<file path="src/rtl/seq_gen_pkg.sv">
//------------------------------------------------------------------------------
// Module   : seq_gen_pkg
// Purpose  : Shared definitions for the serial pattern generator: FSM state
//            encoding and default widths.
// Ports    : none (package)
// Revision : 1.0 - initial release
//------------------------------------------------------------------------------
`default_nettype none

package seq_gen_pkg;

  localparam int unsigned c_DEF_PAT_W = 4;
  localparam int unsigned c_DEF_CNT_W = 8;

  typedef enum logic [1:0] {
    IDLE = 2'd0,
    SEND = 2'd1,
    GAP  = 2'd2
  } state_e;

endpackage

`default_nettype wire

</file>
<file path="src/rtl/seq_piso_shift.sv">
//------------------------------------------------------------------------------
// Module   : seq_piso_shift
// Purpose  : Parallel-load, MSB-first shift register. Zeros are shifted in at
//            the LSB, so after WIDTH shifts the register is empty and the
//            serial output rests at 0.
// Ports    : clk      - rising-edge clock
//            rst      - asynchronous active-high clear
//            load_i   - load data_i (has priority over shift_i)
//            shift_i  - shift one position towards the MSB
//            data_i   - parallel load value
//            sout_o   - serial output (current MSB)
// Revision : 1.0 - initial release
//------------------------------------------------------------------------------
`default_nettype none

module seq_piso_shift #(
  parameter int unsigned WIDTH = 4
) (
  input  logic             clk,
  input  logic             rst,
  input  logic             load_i,
  input  logic             shift_i,
  input  logic [WIDTH-1:0] data_i,
  output logic             sout_o
);

  logic [WIDTH-1:0] shreg_q;
  logic [WIDTH-1:0] shreg_d;

  always_comb begin
    shreg_d = shreg_q;
    if (load_i) begin
      shreg_d = data_i;
    end else if (shift_i) begin
      shreg_d = {shreg_q[WIDTH-2:0], 1'b0};
    end
  end

  always_ff @(posedge clk or posedge rst) begin
    if (rst) begin
      shreg_q <= '0;
    end else begin
      shreg_q <= shreg_d;
    end
  end

  assign sout_o = shreg_q[WIDTH-1];

endmodule

`default_nettype wire

</file>
<file path="src/rtl/seq_pattern_gen.sv">
//------------------------------------------------------------------------------
// Module   : seq_pattern_gen
// Purpose  : Serial pattern transmitter. Sends a latched PAT_W-bit pattern
//            MSB-first, repeated repeat_cnt times with gap_len idle cycles
//            between copies, then pulses done.
// Ports    : clk        - rising-edge clock
//            rst        - asynchronous active-high reset
//            start      - request pulse, sampled only in IDLE
//            abort      - synchronous cancel of the current transfer
//            pattern    - pattern to send (MSB first)
//            repeat_cnt - number of copies (0 = none, done only)
//            gap_len    - idle cycles between copies (0 = back-to-back)
//            x          - registered serial data
//            valid      - x carries a pattern bit
//            busy       - transfer in progress (SEND or GAP)
//            done       - one-cycle completion pulse
// Revision : 1.0 - initial release
//------------------------------------------------------------------------------
`default_nettype none

module seq_pattern_gen
  import seq_gen_pkg::*;
#(
  parameter int unsigned PAT_W = c_DEF_PAT_W,
  parameter int unsigned CNT_W = c_DEF_CNT_W
) (
  input  logic             clk,
  input  logic             rst,
  input  logic             start,
  input  logic             abort,
  input  logic [PAT_W-1:0] pattern,
  input  logic [CNT_W-1:0] repeat_cnt,
  input  logic [CNT_W-1:0] gap_len,
  output logic             x,
  output logic             valid,
  output logic             busy,
  output logic             done
);

  localparam int unsigned     c_BIT_W = (PAT_W > 2) ? $clog2(PAT_W) : 1;
  localparam logic [c_BIT_W-1:0] c_LAST_BIT = c_BIT_W'(PAT_W - 1);
  localparam logic [CNT_W-1:0]   c_ONE      = CNT_W'(1);

  state_e             state_q, state_d;
  logic [c_BIT_W-1:0] bit_cnt_q, bit_cnt_d;
  logic [CNT_W-1:0]   copies_q, copies_d;
  logic [CNT_W-1:0]   gap_cnt_q, gap_cnt_d;
  logic [CNT_W-1:0]   gap_len_q, gap_len_d;
  logic [PAT_W-1:0]   pat_q, pat_d;
  logic               done_q, done_d;
  logic               valid_q, busy_q;

  logic               sr_load;
  logic               sr_shift;
  logic [PAT_W-1:0]   sr_data;
  logic               sr_out;

  always_comb begin
    state_d   = state_q;
    bit_cnt_d = bit_cnt_q;
    copies_d  = copies_q;
    gap_cnt_d = gap_cnt_q;
    gap_len_d = gap_len_q;
    pat_d     = pat_q;
    done_d    = 1'b0;
    sr_load   = 1'b0;
    sr_shift  = 1'b0;
    sr_data   = pat_q;

    unique case (state_q)
      IDLE: begin
        // abort outranks a simultaneous start
        if (start && !abort) begin
          if (repeat_cnt != '0) begin
            pat_d     = pattern;
            copies_d  = repeat_cnt;
            gap_len_d = gap_len;
            bit_cnt_d = '0;
            sr_load   = 1'b1;
            sr_data   = pattern;
            state_d   = SEND;
          end else begin
            done_d = 1'b1;
          end
        end
      end

      SEND: begin
        if (abort) begin
          // Loading zero empties the shifter so x drops with valid.
          sr_load   = 1'b1;
          sr_data   = '0;
          bit_cnt_d = '0;
          copies_d  = '0;
          gap_cnt_d = '0;
          state_d   = IDLE;
        end else if (bit_cnt_q == c_LAST_BIT) begin
          bit_cnt_d = '0;
          copies_d  = copies_q - c_ONE;
          if (copies_q == c_ONE) begin
            // Final shift leaves the register at zero.
            sr_shift = 1'b1;
            done_d   = 1'b1;
            state_d  = IDLE;
          end else if (gap_len_q != '0) begin
            sr_shift  = 1'b1;
            gap_cnt_d = gap_len_q;
            state_d   = GAP;
          end else begin
            // Back-to-back: reload in place, no bubble.
            sr_load = 1'b1;
          end
        end else begin
          bit_cnt_d = bit_cnt_q + 1'b1;
          sr_shift  = 1'b1;
        end
      end

      GAP: begin
        if (abort) begin
          copies_d  = '0;
          gap_cnt_d = '0;
          state_d   = IDLE;
        end else if (gap_cnt_q == c_ONE) begin
          gap_cnt_d = '0;
          sr_load   = 1'b1;
          state_d   = SEND;
        end else begin
          gap_cnt_d = gap_cnt_q - c_ONE;
        end
      end

      default: begin
        state_d = IDLE;
      end
    endcase
  end

  always_ff @(posedge clk or posedge rst) begin
    if (rst) begin
      state_q   <= IDLE;
      bit_cnt_q <= '0;
      copies_q  <= '0;
      gap_cnt_q <= '0;
      gap_len_q <= '0;
      pat_q     <= '0;
      done_q    <= 1'b0;
      valid_q   <= 1'b0;
      busy_q    <= 1'b0;
    end else begin
      state_q   <= state_d;
      bit_cnt_q <= bit_cnt_d;
      copies_q  <= copies_d;
      gap_cnt_q <= gap_cnt_d;
      gap_len_q <= gap_len_d;
      pat_q     <= pat_d;
      done_q    <= done_d;
      valid_q   <= (state_d == SEND);
      busy_q    <= (state_d != IDLE);
    end
  end

  seq_piso_shift #(
    .WIDTH (PAT_W)
  ) u_shift (
    .clk     (clk),
    .rst     (rst),
    .load_i  (sr_load),
    .shift_i (sr_shift),
    .data_i  (sr_data),
    .sout_o  (sr_out)
  );

  assign x     = sr_out;
  assign valid = valid_q;
  assign busy  = busy_q;
  assign done  = done_q;

endmodule

`default_nettype wire
</file>
<file path="config.mk">
export PLATFORM = ihp-sg13g2
export DESIGN_NAME = seq_pattern_gen
export DESIGN_NICKNAME = d
export VERILOG_FILES = /design/src/rtl/seq_gen_pkg.sv /design/src/rtl/seq_piso_shift.sv /design/src/rtl/seq_pattern_gen.sv
export SDC_FILE = /design/constraint.sdc
export NUM_CORES = 1
export LEC_CHECK = 0
export ABC_AREA = 1
export BUFFER_PORTS_ARGS = -buffer_cell sg13g2_buf_4
export CAP_MARGIN = 15
export CELL_PAD_IN_SITES_DETAIL_PLACEMENT = 1
export CELL_PAD_IN_SITES_GLOBAL_PLACEMENT = 1
export CORE_MARGIN = 20
export CORE_UTILIZATION = 45
export CTS_BUF_LIST = sg13g2_buf_4 sg13g2_buf_8
export DETAILED_ROUTE_END_ITERATION = 10
export PLACE_DENSITY_LB_ADDON = 0.3
export SETUP_SLACK_MARGIN = 0.05
export SYNTH_ARGS = -nofsm -noshare
export SYNTH_HDL_FRONTEND = slang
export SYNTH_SLANG_ARGS = --single-unit
</file>
<file path="constraint.sdc">
create_clock -name clk -period 1.6 [get_ports clk]
set_clock_uncertainty 0.05 [all_clocks]
set_input_delay 0.08 -clock clk [delete_from_list [all_inputs] [get_ports clk]]
set_output_delay 0.08 -clock clk [all_outputs]
set_load 0.03 [all_outputs]
</file>
==> results.yml <==
drt:
  dr_wl_metal3_mm: 3.469
  first_pass_iters: 4
  wl_metal4_um: 191
  wire_per_inst_um: 24.11
  drc: 0
  route.antenna.remaining_nets: 0
  wl_mm: 8.317
  via_count: 2014
  drt_iter0_drc: 93
  metal2_length_mm: 4.656
  via_per_inst: 5.838
cts:
  clock-sinks: 38
  cts-root-buf: "buf_4"
  cts_buffer_depth: 2
  cts_tree: "done"
  cts.reportedPaths.clkPinSlew_ns: 0.04
  clk_latency_ns: 0.23
  htreeDepth: 3
  cts_buffers: 9
sta:
  max_freq_ghz: 0.7123
  finalCritPeriodShare_pct: 87.75
  setup_viol_count_final: 0
  maxSlewViolCount: 0
  drv_fanout: 0
  hold_violations: 0
  slew_headroom_pct: 90.73
  rsz0062_at_grt: "no"
  worst_pin_slew_ns: 0.2325
  min_period_ns: 1.404
  fin_tns_setup_ns: 0
  layout_setup_ws_ns: 0.1960
power_and_ir_drop:
  p_total_w: 0.003385
  power.leakage_nw: 231.1
  p_per_area_mw_per_mm2: 713.0
  ir_drop_mv: 6.342
synth:
  synthTopCellsByArea: "dfrbpq_1 (45%), nand2_1 (9.0%), nor2_1 (8.1%)"
  synth_cell_types: 26
  synthesis.nets: 314
  synth_xor_area_share_pct: 0.7056
  synthSimpleGateAreaFrac_pct: 28.97
  synth_compound_area_share_pct: 13.22
  synthFlopType: "dfrbpq_1"
  yosys_warnings: 1
  synth_comb_area_leader: "simple AND/OR/NAND/NOR gates"
  synth_area_mm2: 0.004115
  syn_area_per_cell_um2: 14.19
  synth-seq-cells: 38
  netlist_instances: 290
  synthMuxAreaShare_pct: 3.087
  yosysTopAreaCell: "dfrbpq_1"
  synth_commonest_cells: "nand2_1 (51), nor2_1 (46), dfrbpq_1 (38), o21ai_1 (32), inv_1 (29)"
  seq_area_frac_synth_pct: 45.24
  synth_most_common_cell: "nand2_1"
  synth.top_cell.area_share_pct: 45.24
cells_and_area:
  drive_above_1_share_pct: 15.65
  antenna_cells: 0
  area_delta_synth_final_pct: 15.39
  post-route-util_pct: 55.07
  instances_no_fill: 345
  fin_nets: 369
grt:
  antenna_found_initial: 0
  grt_pass1_vias: 2168
  grt_usage_pct: 6.641
  grt-ovfl-total: 0
  grt_pass1_wl_mm: 13.30
  grt_max_degree: 9
worst_setup_path:
  crit_required_ns: 1.66
  endpoint_kind: "flip-flop"
  arrival_ns: 1.46
  critPathBufInv: 2
  path_cells: "nor2_2, inv_1, nor3_2, buf_1, mux2_1"
  max_stage_delay_ns: 0.25
  worstSetupStartpointType: "flip-flop"
  criticalPathCategory: "reg -> reg"
  critPathSlowestCell: "buf_1"
  critical_path.max_fanout: 8
  critPathTopFamily: "simple AND/OR/NAND/NOR gates"
run:
  maxCapViolations: 0
place:
  hpwl_mm: 6.584
  dp_cells: 326
  gp_congestion: 0.4811
  io_buffer_count: 27
  pre_cts_ws_ns: 0.2399
min_path:
  min_path_type: "in -> reg"
floorplan:
  taps: 0
  die_x_um: 135.6
  start_util_pct: 47.73
  fp.dieH_um: 135.6
  rows: 24
  core_area_mm2: 0.008622
  ios: 28
  dieArea_mm2: 0.01839
status:
  status: "completed"
cell type report:
cell class	count	area [um2]
Fill cell	626	3874
Inverter	34	221.4
Multi-Input combinational cell	212	1892
Clock buffer	9	130.6
Clock inverter	2	10.89
Timing Repair Buffer	50	631.4
Sequential cell	38	1862
stage by stage:
step | area, um2 | hold slack, ns
2_1_floorplan | 4115 | 0.1294
3_3_place_gp | 4476 | 0.2060
3_5_place_dp | 4476 | 0.2104
4_1_cts | 4748 | 0.004053
5_1_grt | 4748 | 0.004859
6_report | 4748 | 0.01774
cells in the final DEF, fill, tap and decap left out, types with 6 or more instances in the layout:
cell type and instances:
buf_1 15, dlygate4sd3_1 8, a21oi_1 11, dfrbpq_1 38, nand2_1 51, nor3_1 7, inv_1 31, a22oi_1 13
nor2_1 46, nand3_1 11, nor2b_1 9, nand2b_1 6, o21ai_1 32, buf_4 36, mux2_1 7
worst reg2reg max path, stage delays in order, from the launching register on:
cell and delay, ns:
dfrbpq_1 0.23, nor2_2 0.18, inv_1 0.14, nor3_2 0.21
buf_1 0.25, mux2_1 0.22
logic make-up (layout without fill, tap and decap cells):
family	after synthesis	after routing
buffers and inverters	40	95
muxes	7	7
and+or+nand+nor	146	146
DFF	38	38
xor gates and xnor gates	2	2
AOI/OAI and AO/OA	57	57
path summary, 6_finish.rpt:
kind,cells after the start,start,end,slack [ns]
setup / recovery,5,state_q[1],gap_len_q[1],0.20
hold / removal,3,repeat_cnt[6],copies_q[6],0.02
setup reg to reg,5,state_q[1],gap_len_q[1],0.20
hold reg to reg,2,copies_q[2],copies_q[2],0.24
max in group asynchronous,4,rst,bit_cnt_q[0],0.87
min in group asynchronous,2,rst,busy,0.17
per-layer routing:
metal   up-vias  share of wire [%]  GRT usage [%]
Metal2      899                 56          17.29
Metal5        -                  0              0
Metal4        0                2.3        0.05207
Metal3       28                 42          10.11
Metal1     1087                  -              -
power by group:
part | internal (W) | total [W] | switching [W]
clock network | 0.000210 | 0.000428 | 0.000218
logic | 0.000396 | 0.000967 | 0.000571
registers | 0.00180 | 0.00199 | 0.000190
repair_timing:
action                    CTS  global route
setup buffers               0             0
hold buffers                8             0
gates resized for setup     0             0
hold endpoints to repair    8             0
flip-flops by register name, summed over array words and instances (netlist names):
register,cells
u_shift.shreg_q,4
bit_cnt_q,2
done,1
gap_len_q,8
state_q,2
gap_cnt_q,8
copies_q,8
busy,1
pat_q,4
(Power assumes the default switching activity.)
